`config.mk`:
```
export PLATFORM = ihp-sg13g2
export DESIGN_NAME = io_input_unit
export DESIGN_NICKNAME = d
export VERILOG_FILES = /design/src/rtl/io_input_unit.sv
export SDC_FILE = /design/constraint.sdc
export NUM_CORES = 1
export LEC_CHECK = 0
export BUFFER_PORTS_ARGS = -buffer_cell sg13g2_buf_2
export CAP_MARGIN = 20
export CORE_AREA = 25 25 131 134
export DETAILED_ROUTE_END_ITERATION = 12
export DIE_AREA = 0 0 156 159
export PLACE_DENSITY = 0.68
export SYNTH_ARGS = -nofsm -noshare
export SYNTH_HDL_FRONTEND = slang
export SYNTH_SLANG_ARGS = --single-unit
```
`constraint.sdc`:
```
create_clock -name clock -period 1.45 [get_ports clock]
set_input_delay 0.29 -clock clock [delete_from_list [all_inputs] [get_ports clock]]
set_output_delay 0.29 -clock clock [all_outputs]
set_load 0.005 [all_outputs]
```
`src/rtl/io_input_unit.sv`:
```
// IN-instruction input unit: synchronizes and debounces the enter button, stalls the core,
// and captures the switch word. Define IO_INPUT_SIGNEXT_EN to sign-extend instead of zero-extend.
module io_input_unit #(
   parameter int SW_WIDTH        = 16,
   parameter int DEBOUNCE_CYCLES = 500000
) (
   input  logic                clock,
   input  logic                reset_n,
   input  logic                InReq,
   input  logic [SW_WIDTH-1:0] Switches,
   input  logic                EnterBtn,
   output logic [31:0]         DataIO,
   output logic                Stall,
   output logic                InDone
);

   localparam int CW = $clog2(DEBOUNCE_CYCLES);
   localparam logic [CW-1:0] CNT_MAX = CW'(DEBOUNCE_CYCLES - 1);

   typedef enum logic [1:0] {
      IDLE,
      WAIT_RELEASE,
      WAIT_PRESS,
      DONE
   } state_t;

   state_t              state;
   logic                btn_meta;
   logic                btn_s;
   logic                btn_d;
   logic [SW_WIDTH-1:0] sw_meta;
   logic [SW_WIDTH-1:0] sw_s;
   logic [CW-1:0]       db_cnt;
   logic                ext_fill;
   logic [31:0]         sw_ext;

   always_ff @(posedge clock or negedge reset_n) begin
      if (!reset_n) begin
         btn_meta <= 1'b0;
         btn_s    <= 1'b0;
         sw_meta  <= '0;
         sw_s     <= '0;
      end else begin
         btn_meta <= EnterBtn;
         btn_s    <= btn_meta;
         sw_meta  <= Switches;
         sw_s     <= sw_meta;
      end
   end

   // Debounced level flips only after DEBOUNCE_CYCLES consecutive disagreeing samples.
   always_ff @(posedge clock or negedge reset_n) begin
      if (!reset_n) begin
         btn_d  <= 1'b0;
         db_cnt <= '0;
      end else if (btn_s != btn_d) begin
         if (db_cnt == CNT_MAX) begin
            btn_d  <= btn_s;
            db_cnt <= '0;
         end else begin
            db_cnt <= db_cnt + 1'b1;
         end
      end else begin
         db_cnt <= '0;
      end
   end

`ifdef IO_INPUT_SIGNEXT_EN
   always_comb ext_fill = sw_s[SW_WIDTH-1];
`else
   always_comb ext_fill = 1'b0;
`endif

   always_comb begin
      sw_ext                 = {32{ext_fill}};
      sw_ext[SW_WIDTH-1:0]   = sw_s;
   end

   always_ff @(posedge clock or negedge reset_n) begin
      if (!reset_n) begin
         state  <= IDLE;
         DataIO <= '0;
         InDone <= 1'b0;
      end else begin
         InDone <= 1'b0;
         case (state)
            IDLE: begin
               // A button still held at entry must be released first.
               if (InReq) state <= btn_d ? WAIT_RELEASE : WAIT_PRESS;
            end
            WAIT_RELEASE: begin
               if (!InReq)      state <= IDLE;
               else if (!btn_d) state <= WAIT_PRESS;
            end
            WAIT_PRESS: begin
               if (!InReq) begin
                  state <= IDLE;
               end else if (btn_d) begin
                  DataIO <= sw_ext;
                  InDone <= 1'b1;
                  state  <= DONE;
               end
            end
            DONE:    state <= IDLE;
            default: state <= IDLE;
         endcase
      end
   end

   // Gated by reset_n so Stall drops immediately even if InReq is high during reset.
   always_comb begin
      Stall = reset_n && ((state == IDLE && InReq) ||
                          state == WAIT_RELEASE || state == WAIT_PRESS);
   end

endmodule

```
`ihp-sg13g2_excerpts/config.mk`:
```
# Some lines of ihp-sg13g2/config.mk
# A value set with ?= is a default, which the design's own settings replace.
export DONT_USE_CELLS += \
sg13g2_lgcp_1 \
sg13g2_sighold \
sg13g2_slgcp_1 \
sg13g2_dfrbp_2
export CORE_MARGIN ?= 17.5
export PLACE_DENSITY ?= 0.65
export MIN_ROUTING_LAYER    ?= Metal2
export MAX_ROUTING_LAYER    ?= Metal5
```
`ihp-sg13g2_excerpts/tech.lef`:
```
# Some lines of ihp-sg13g2/lef/sg13g2_tech.lef
LAYER Metal1
  TYPE ROUTING ;
  DIRECTION HORIZONTAL ;
  PITCH 0.42 ;
  WIDTH 0.16 ;
END Metal1
LAYER Metal2
  TYPE ROUTING ;
  DIRECTION VERTICAL ;
  PITCH 0.48 ;
  WIDTH 0.20 ;
END Metal2
LAYER Metal3
  TYPE ROUTING ;
  DIRECTION HORIZONTAL ;
  PITCH 0.42 ;
  WIDTH 0.20 ;
END Metal3
LAYER Metal4
  TYPE ROUTING ;
  DIRECTION VERTICAL ;
  PITCH 0.48 ;
  WIDTH 0.20 ;
END Metal4
LAYER Metal5
  TYPE ROUTING ;
  DIRECTION HORIZONTAL ;
  PITCH 0.42 ;
  WIDTH 0.20 ;
END Metal5
# Some lines of ihp-sg13g2/lef/sg13g2_stdcell.lef
SITE CoreSite
  CLASS CORE ;
  SIZE 0.48 BY 3.78 ;
END CoreSite
```
`ihp-sg13g2_excerpts/setRC.tcl`:
```
# Some lines of ihp-sg13g2/setRC.tcl
# Resistance in kohm and capacitance in pF, per um of wire. Final timing uses extracted values instead.
set_layer_rc -layer Metal2 -resistance 2.53519E-03 -capacitance 1.69121E-04
set_layer_rc -layer Metal3 -resistance 1.54329E-03 -capacitance 1.82832E-04
set_layer_rc -layer Metal4 -resistance 6.31424E-04 -capacitance 1.66454E-04
set_layer_rc -layer Metal5 -resistance 6.84051E-04 -capacitance 8.57431E-05
set_wire_rc -signal -resistance 2.07259E-03 -capacitance 1.73072E-04
set_wire_rc -clock -resistance 2.48603E-03 -capacitance 1.44812E-04
```
`ihp-sg13g2_excerpts/cells.lib`:
```
/* Excerpt of the cell library that the flow read, with its values unchanged. It holds, for a
   selection of cell families, the type with the most instances after synthesis. Some cells of the
   worst setup path after layout are included. Some of that path's arcs have their delay table, with
   only the index points near the path's slews and loads. Where several tables fit an arc's edges,
   the slowest sets its delay; tables that set no delay on this path are left out. Further tables
   are examples, with their first few index points only. Everything else is left out. */
/* ihp-sg13g2/lib/sg13g2_stdcell_typ_1p20V_25C.lib */
library (sg13g2_stdcell_typ_1p20V_25C) {
  delay_model : table_lookup;
  capacitive_load_unit (1,pf);
  leakage_power_unit : "1pW";
  time_unit : "1ns";
  voltage_unit : "1V";
  nom_temperature : 25;
  nom_voltage : 1.2;
  operating_conditions (sg13g2_stdcell_typ_1p20V_25C) {
    process : 1;
    temperature : 25;
    voltage : 1.2;
  }
  lu_table_template (TIMING_DELAY_7x7ds1) {
    variable_1 : input_net_transition;
    variable_2 : total_output_net_capacitance;
  }
  power_lut_template (passive_POWER_7x1ds1) {
    variable_1 : input_transition_time;
  }
  cell (sg13g2_buf_1) {
    area : 7.2576;
    cell_leakage_power : 110.317;
    pin (X) {
      direction : "output";
      function : "A";
      timing () {
        related_pin : "A";
        timing_sense : positive_unate;
        timing_type : combinational;
        cell_fall (TIMING_DELAY_7x7ds1) {
          index_1 ("0.0966, 0.174, 0.3294");
          index_2 ("0.0234, 0.039");
          values ( \
            "0.142136, 0.177085", \
            "0.163464, 0.198522", \
            "0.194589, 0.229552" \
          );
        }
      }
    }
    pin (A) {
      direction : "input";
      capacitance : 0.00226339;
      rise_capacitance : 0.00229273;
      fall_capacitance : 0.00223405;
    }
  }
  cell (sg13g2_dfrbpq_1) {
    area : 48.9888;
    cell_leakage_power : 510.516;
    pin (Q) {
      direction : "output";
      function : "IQ";
      timing () {
        related_pin : "CLK";
        timing_sense : non_unate;
        timing_type : rising_edge;
        cell_rise (TIMING_DELAY_7x7ds1) {
          index_1 ("0.0186, 0.0966");
          index_2 ("0.0234, 0.039, 0.0648");
          values ( \
            "0.221556, 0.264872, 0.336742", \
            "0.259702, 0.303134, 0.374646" \
          );
        }
      }
    }
    pin (CLK) {
      direction : "input";
      capacitance : 0.00276968;
      rise_capacitance : 0.00296935;
      fall_capacitance : 0.00253673;
      internal_power () {
        rise_power (passive_POWER_7x1ds1) {
          index_1 ("0.0186, 0.0966, 0.174");
          values ( \
            "0.0110468, 0.0106605, 0.0106869" \
          );
        }
      }
    }
    pin (D) {
      direction : "input";
      capacitance : 0.00141962;
      rise_capacitance : 0.00140953;
      fall_capacitance : 0.00142972;
    }
    pin (RESET_B) {
      direction : "input";
      capacitance : 0.00508666;
      rise_capacitance : 0.00509659;
      fall_capacitance : 0.00507838;
    }
    ff (IQ,IQN) {
      clear : "RESET_B'";
      clocked_on : "CLK";
      next_state : "D";
    }
  }
  cell (sg13g2_nand4_1) {
    area : 10.8864;
    pin (Y) {
      direction : "output";
      function : "!(A*B*C*D)";
      timing () {
        related_pin : "C";
        timing_sense : negative_unate;
        timing_type : combinational;
        cell_fall (TIMING_DELAY_7x7ds1) {
          index_1 ("0.0966, 0.174, 0.3294");
          index_2 ("0.001, 0.0234, 0.039");
          values ( \
            "0.10484, 0.287102, 0.410026", \
            "0.122763, 0.31317, 0.436788", \
            "0.149237, 0.359991, 0.487556" \
          );
        }
      }
    }
    pin (A) {
      direction : "input";
      capacitance : 0.00287103;
      rise_capacitance : 0.00290247;
      fall_capacitance : 0.00283958;
    }
    pin (B) {
      direction : "input";
      capacitance : 0.00301034;
      rise_capacitance : 0.00310698;
      fall_capacitance : 0.00291369;
    }
    pin (C) {
      direction : "input";
      capacitance : 0.00302907;
      rise_capacitance : 0.00313842;
      fall_capacitance : 0.00291972;
    }
    pin (D) {
      direction : "input";
      capacitance : 0.00299934;
      rise_capacitance : 0.00312127;
      fall_capacitance : 0.00287742;
    }
  }
  cell (sg13g2_nor2_1) {
    area : 7.2576;
    cell_leakage_power : 82.9235;
    pin (Y) {
      direction : "output";
      function : "!(A+B)";
      timing () {
        related_pin : "B";
        timing_sense : negative_unate;
        timing_type : combinational;
        cell_fall (TIMING_DELAY_7x7ds1) {
          index_1 ("0.0186, 0.0966");
          index_2 ("0.001, 0.0234");
          values ( \
            "0.0219387, 0.0737406", \
            "0.0431965, 0.119781" \
          );
        }
      }
    }
    pin (A) {
      direction : "input";
      capacitance : 0.00304068;
      rise_capacitance : 0.00301218;
      fall_capacitance : 0.00306918;
    }
    pin (B) {
      direction : "input";
      capacitance : 0.00291906;
      rise_capacitance : 0.00299277;
      fall_capacitance : 0.00284534;
    }
  }
  cell (sg13g2_xnor2_1) {
    area : 14.5152;
    pin (Y) {
      direction : "output";
      function : "!(A^B)";
      timing () {
        related_pin : "B";
        timing_sense : positive_unate;
        timing_type : combinational;
        when : "A";
        cell_rise (TIMING_DELAY_7x7ds1) {
          index_1 ("0.174, 0.3294, 0.6408");
          index_2 ("0.001, 0.0234");
          values ( \
            "0.121679, 0.190904", \
            "0.151833, 0.223555", \
            "0.193827, 0.272249" \
          );
        }
      }
    }
    pin (A) {
      direction : "input";
      capacitance : 0.00562179;
      rise_capacitance : 0.00565498;
      fall_capacitance : 0.0055886;
    }
    pin (B) {
      direction : "input";
      capacitance : 0.00508831;
      rise_capacitance : 0.00510961;
      fall_capacitance : 0.00506701;
    }
  }
}
```
; ---- Word level (Yosys, flattened, before mapping)
; Cells that the tools add are included.
[word_totals]
elab_cells = 38
regBits = 73
output_inout_bits = 34
[classes]
muxes = 12
n_reduce_logical = 8
n_eq_ne = 8
addsub = 1
[op_table]
columns = op, count
row1 = 19-bit two-way mux, 2
row2 = "19-bit by 1-bit adder with 19-bit output, second input constant", 1
row3 = "19-bit equality test, second input constant", 1
row4 = 2-bit two-way mux, 6
row5 = 2-bit one-hot mux with 4 select lines, 1
row6 = "3-bit inequality test, second input constant", 2
row7 = 3-bit AND reduction, 2
row8 = "2-bit equality test, second input constant", 2
row9 = 1-bit two-way mux, 3
row10 = "2-bit by 1-bit equality test with 1-bit output, second input constant", 1
row11 = 1-bit logical AND, 2
row12 = 2-bit logical NOT, 1
row13 = 1-bit logical OR, 2
row14 = "2-bit inequality test, second input constant", 1
row15 = 2-bit AND reduction, 1
row16 = 1-bit inequality test, 1

; ---- Longest topological paths before layout
[depth]
depth_word = 5
ltp_mapped = 5
mapped_depth_nobuf = 4

; ---- Worst setup path before layout
; No wires, ideal clock.
[synth_path]
kind = input port to flip-flop
startpoint = in InReq
endpoint = reg DataIO[10]
setup_ns = 0.122
path_slack_ns = 0.405
arrival_ns = 0.923
path_buffers = 2
path_stages = 4
cell_sequence = nand4_1 > buf_1 > buf_1 > mux2_1
[synth_via]
elab_chain_cells = 1
[synth_lines]
columns = item, line
row1 = start: declaration, 9  ; input logic InReq,
row2 = 3-bit AND reduction (no line), -
row3 = end signal: assignment, 99  ; DataIO <= sw_ext;
row4 = end: declaration, 12  ; output logic [31:0] DataIO,
; Every way passes these cells.
; A chain may end at the register's enable or synchronous reset.

; ---- Final worst setup path
[layout_path]
startpoint = reg db_cnt[0]
endpoint = reg db_cnt[14]
[layout_via]
elab_chain_cells = 3
[layout_lines]
columns = item, line
row1 = start: declaration, 33  ; logic [CW-1:0] db_cnt;
row2 = start signal: assignment, 61  ; db_cnt <= db_cnt + 1'b1;
row3 = 19-bit by 1-bit adder with 19-bit output or 19-bit equality test (tied branches), "61, 57"
row4 = 19-bit two-way mux (*), 57  ; if (db_cnt == CNT_MAX) begin
row5 = 19-bit two-way mux (*), 56  ; end else if (btn_s != btn_d) begin
; Mark *: on every way between the ends. The rest lies on a longest branch, timed or not.

; ---- The excerpt's cells in the synthesized netlist
[synth_cell_usage]
columns = cell_type, count, total_area_um2
row1 = dfrbpq_1, 73, 3576.2
row2 = nor2_1, 21, 152.4
row3 = buf_1, 20, 145.2
row4 = xnor2_1, 13, 188.7
row5 = nand4_1, 7, 76.2
row6 = types not in the excerpt (18), 67, 789.3
row7 = all cells, 201, 4927.9

; ---- Cell delays on the worst setup path of the routed design
; Extracted parasitics: loads include the wires, and delays are computed at the effective capacitance, not at the whole load.
[layout_launch]
kind = flip-flop to flip-flop
launch_clock_arrival_ns = 0.3220
[layout_path_arcs]
columns = cell_type, pins, edges, wire_delay_in_ns, input_transition_ns, output_load_pF, cell_delay_ns
row1 = dfrbpq_1, CLK to Q, rise to rise, 0.0000, 0.0338, 0.0268, 0.2383
row2 = nand4_1, C to Y, rise to fall, 0.0002, 0.1145, 0.0186, 0.2537
row3 = buf_1, A to X, fall to fall, 0.0001, 0.2325, 0.0275, 0.1842
row4 = nor4_1, A to Y, fall to rise, 0.0002, 0.0932, 0.0064, 0.2049
row5 = xnor2_1, B to Y, rise to rise, 0.0001, 0.1917, 0.0039, 0.1342
row6 = nor2_1, B to Y, rise to fall, 0.0000, 0.0893, 0.0020, 0.0444
[layout_path_end]
arrival_ns = 1.3823
t_required_ns = 1.6468
path_slack_ns = 0.2644

==> flow_summary.yaml <==
run_status:
  outcome: "complete, but fails checks"
  violations: "fanout limit"
detailed_routing:
  wirelength_mm: 6.87
  routedWlPerCell_um: 24.9
  routedLengthmetal2_mm: 3.79
  drc_errors: 0
  drt_first_pass_iters: 4
  via_count: 1483
  vias_per_cell: 5.37
  postRouteAntennaNets: 0
  dr_wl_metal3_mm: 3.08
  drtIter0Drc: 68
  route.metal4.wl_um: 6
global_route:
  antenna_found_initial: 0
  grt_pass1_wl_mm: 10.9
  grt_max_degree: 17
  grt-ovfl-total: 0
  grt_usage: 0.0407
  grt_pass1_vias: 1619
sta:
  min_period_ps: 1190
  rsz0062_at_grt: "no"
  setup-tns-final_ps: 0
  worst_pin_slew_ps: 300
  hold_violations: 0
  max_freq_ghz: 0.843
  setup_viol: 0
  slew-limit-headroom: 0.880
  drv_fanout: 1
  finalWorstSetupSlack_ps: 264
  finalClockSkew_ps: 4.04
  fin_crit_sh: 0.818
  final_max_slew_viol_count: 0
yosys:
  synth_compound_area_frac: 0.00920
  syn_area_um2: 4930
  ys_ff_latch: 73
  synthMuxAreaShare: 0.0626
  synth.distinct_cells: 23
  synthesis.instances: 201
  syn_area_per_cell_um2: 24.5
  yosys_warnings: 1
  synth_comb_area_leader: "simple AND/OR/NAND/NOR gates"
  yosysSeqAreaShare: 0.726
  synth_simple_gate_area_frac: 0.113
  synth_xor_area_frac: 0.0501
power_and_ir_drop:
  worst_ir_drop_vdd_mv: 5.36
  power_per_cell_area_nw_per_um2: 719
  clkPwrFrac: 0.322
  leakage_nw: 373
  p_comb_frac: 0.017
  seq_power_share: 0.661
  total_power_mw: 4.17
  power.internal_mw: 3.61
  p_sw_frac: 0.133
  p_sw_mw: 0.553
placed_design:
  dp_slack_ps: 285
  hpwl_mm: 5.31
  io_buffers: 37
  postPlaceCellArea_um2: 5370
  routabilityCongestion: 0.521
run:
  cap_violations: 0
finish:
  fin_util: 0.521
  final_nets: 291
  n_antenna_cell: 0
  multi_input_area_um2: 1160
  fin_area_um2: 5800
  n_fill_cell: 574
  register_area_um2: 3580
  layout-drive-gt1-share: 0.199
  area_delta_synth_final_pct: 17.6
critical_path:
  cp.buffers_inverters: 1
  r2r-end: "db_cnt[14]$_DFF_PN0_"
  cp.arrival_ps: 1380
  crit_path_end_kind: "flop"
  r2r_slack_ps: 260
  start_kind: "flop"
  path_cells: "nand4_1 -> buf_1 -> nor4_1 -> xnor2_1 -> nor2_1"
  startpoint: "db_cnt[0]$_DFF_PN0_"
  slowest_stage: "nand4_1"
  critical_path_peak_fanout: 7
  critical-path-max-stage-delay_ps: 250
  rr_worst_depth: 5
  cp-endpoint: "db_cnt[14]$_DFF_PN0_"
  path_depth: 5
  required_ps: 1650
  r2r-start: "db_cnt[0]$_DFF_PN0_"
  crit_family: "simple AND/OR/NAND/NOR gates"
  crit_type: "reg2reg"
clock_network:
  cts.sinks: 73
  root_buffer: "buf_4"
  cts_hold_buf: 0
  numCtsBuffers: 17
  cts_htree_levels: 4
  path_clk_slew_ps: 30
  insertion_delay_ps: 320
  post_cts.repair.setup_buffers: 0
  cts_tree: "built"
  cts_resized: 0
  cts_buffer_depth: 2
floorplanning:
  die-area_um2: 24800
  die_height_um: 159
  ioPinCount: 54
  taps: 0
  fp.coreArea_um2: 11100
  num_rows: 28
  floorplan.initialDensity: 0.443
  die_w_um: 156
hold_path:
  min_path_type: "in2reg"
==> cell usage after synthesis (all sizes together) <==
cell    instances  area share
a21oi           2      0.0037
and3            3      0.0077
and4            1      0.0029
buf            21       0.031
dfrbpq         73        0.73
inv             6      0.0066
mux2           17       0.063
nand2           7       0.010
nand2b          1      0.0018
nand3           5      0.0092
nand3b          1      0.0026
nand4           7       0.015
nor2           21       0.031
nor2b           2      0.0037
nor3            4      0.0074
nor4            7       0.015
o21ai           3      0.0055
or3             1      0.0026
or4             1      0.0029
tielo           1      0.0015
xnor2          13       0.038
xor2            4       0.012
==> flip-flops by register name, indices dropped and copies added, names as in the netlist <==
| signal | flops |
|---|---|
| btn_s | 1 |
| db_cnt | 19 |
| InDone | 1 |
| btn_meta | 1 |
| btn_d | 1 |
| state | 2 |
| DataIO | 16 |
| sw_s | 16 |
| sw_meta | 16 |
==> per-layer routing <==
metal | GRT usage | vias up | share of wire
Metal5 | 0 | - | 0
Metal1 | - | 855 | -
Metal4 | 0 | 0 | 0.00087
Metal3 | 0.0677 | 4 | 0.45
Metal2 | 0.0979 | 624 | 0.55
==> worst min path at each step <==
stage                          start  depth (start not counted)                     to
5_1_grt                 Switches[13]                          1  sw_meta[13]$_DFF_PN0_
6_report                 Switches[4]                          1   sw_meta[4]$_DFF_PN0_
3_3_place_gp   sw_meta[10]$_DFF_PN0_                          0     sw_s[10]$_DFF_PN0_
3_5_place_dp   sw_meta[10]$_DFF_PN0_                          0     sw_s[10]$_DFF_PN0_
4_1_cts                 Switches[13]                          1  sw_meta[13]$_DFF_PN0_
2_1_floorplan     btn_meta$_DFF_PN0_                          0        btn_s$_DFF_PN0_
==> placed cells by master (no fill, tap or decap) <==
| master | Yosys | routed |
|---|---|---|
| and3_1 | 3 | 3 |
| xnor2_1 | 13 | 13 |
| buf_1 | 20 | 19 |
| xor2_1 | 4 | 4 |
| nor3_1 | 4 | 4 |
| nor2_1 | 21 | 21 |
| nor2b_1 | 2 | 2 |
| inv_1 | 6 | 13 |
| nand2_1 | 7 | 7 |
| buf_2 | 1 | 38 |
| nand3b_1 | 1 | 1 |
| nand3_1 | 5 | 5 |
| buf_8 | 0 | 16 |
| or3_1 | 1 | 1 |
| nand4_1 | 7 | 7 |
| mux2_1 | 17 | 17 |
| nand2b_1 | 1 | 1 |
| dfrbpq_1 | 73 | 73 |
| nor4_1 | 7 | 7 |
| a21oi_1 | 2 | 2 |
| or4_1 | 1 | 1 |
| o21ai_1 | 3 | 3 |
| buf_4 | 0 | 1 |
| tielo | 1 | 16 |
| and4_1 | 1 | 1 |
==> final cells by class <==
type / count / share of cell area
Clock buffer: 17 / 0.0676
Clock inverter: 7 / 0.00657
Inverter: 6 / 0.00564
Multi-Input combinational cell: 100 / 0.200
Sequential cell: 73 / 0.617
Tie cell: 16 / 0.0200
Timing Repair Buffer: 57 / 0.0833
==> metrics by stage <==
stage,hold slack (ps),instances
6_report,54.1,276
5_1_grt,18.3,276
4_1_cts,38.3,276
3_5_place_dp,184,252
3_3_place_gp,184,252
2_1_floorplan,184,216
==> logic make-up (layout without fill, tap and decap cells) <==
kind of cell / Yosys count / count (layout)
simple gates: 61 / 61
compound gates: 5 / 5
mux: 17 / 17
other cells: 1 / 16
buf+inv: 27 / 87
xor+xnor: 17 / 17
flops: 73 / 73
==> power by group through the flow <==
stage	Sequential, mW	Clock (mW)	Combinational (mW)
floorplan	2.78	0	0.0237
global placement	2.78	0	0.0682
detailed placement	2.78	0	0.0685
CTS	2.76	1.37	0.0694
global route	2.76	1.47	0.0806
finish	2.76	1.34	0.0705
==> worst register-to-register path, stage delays in order (launching register included) <==
cell and delay (ps):
dfrbpq_1 240, nand4_1 250, buf_1 180, nor4_1 210
xnor2_1 130, nor2_1 40
No activity file was read; power rests on OpenSTA's default activity.
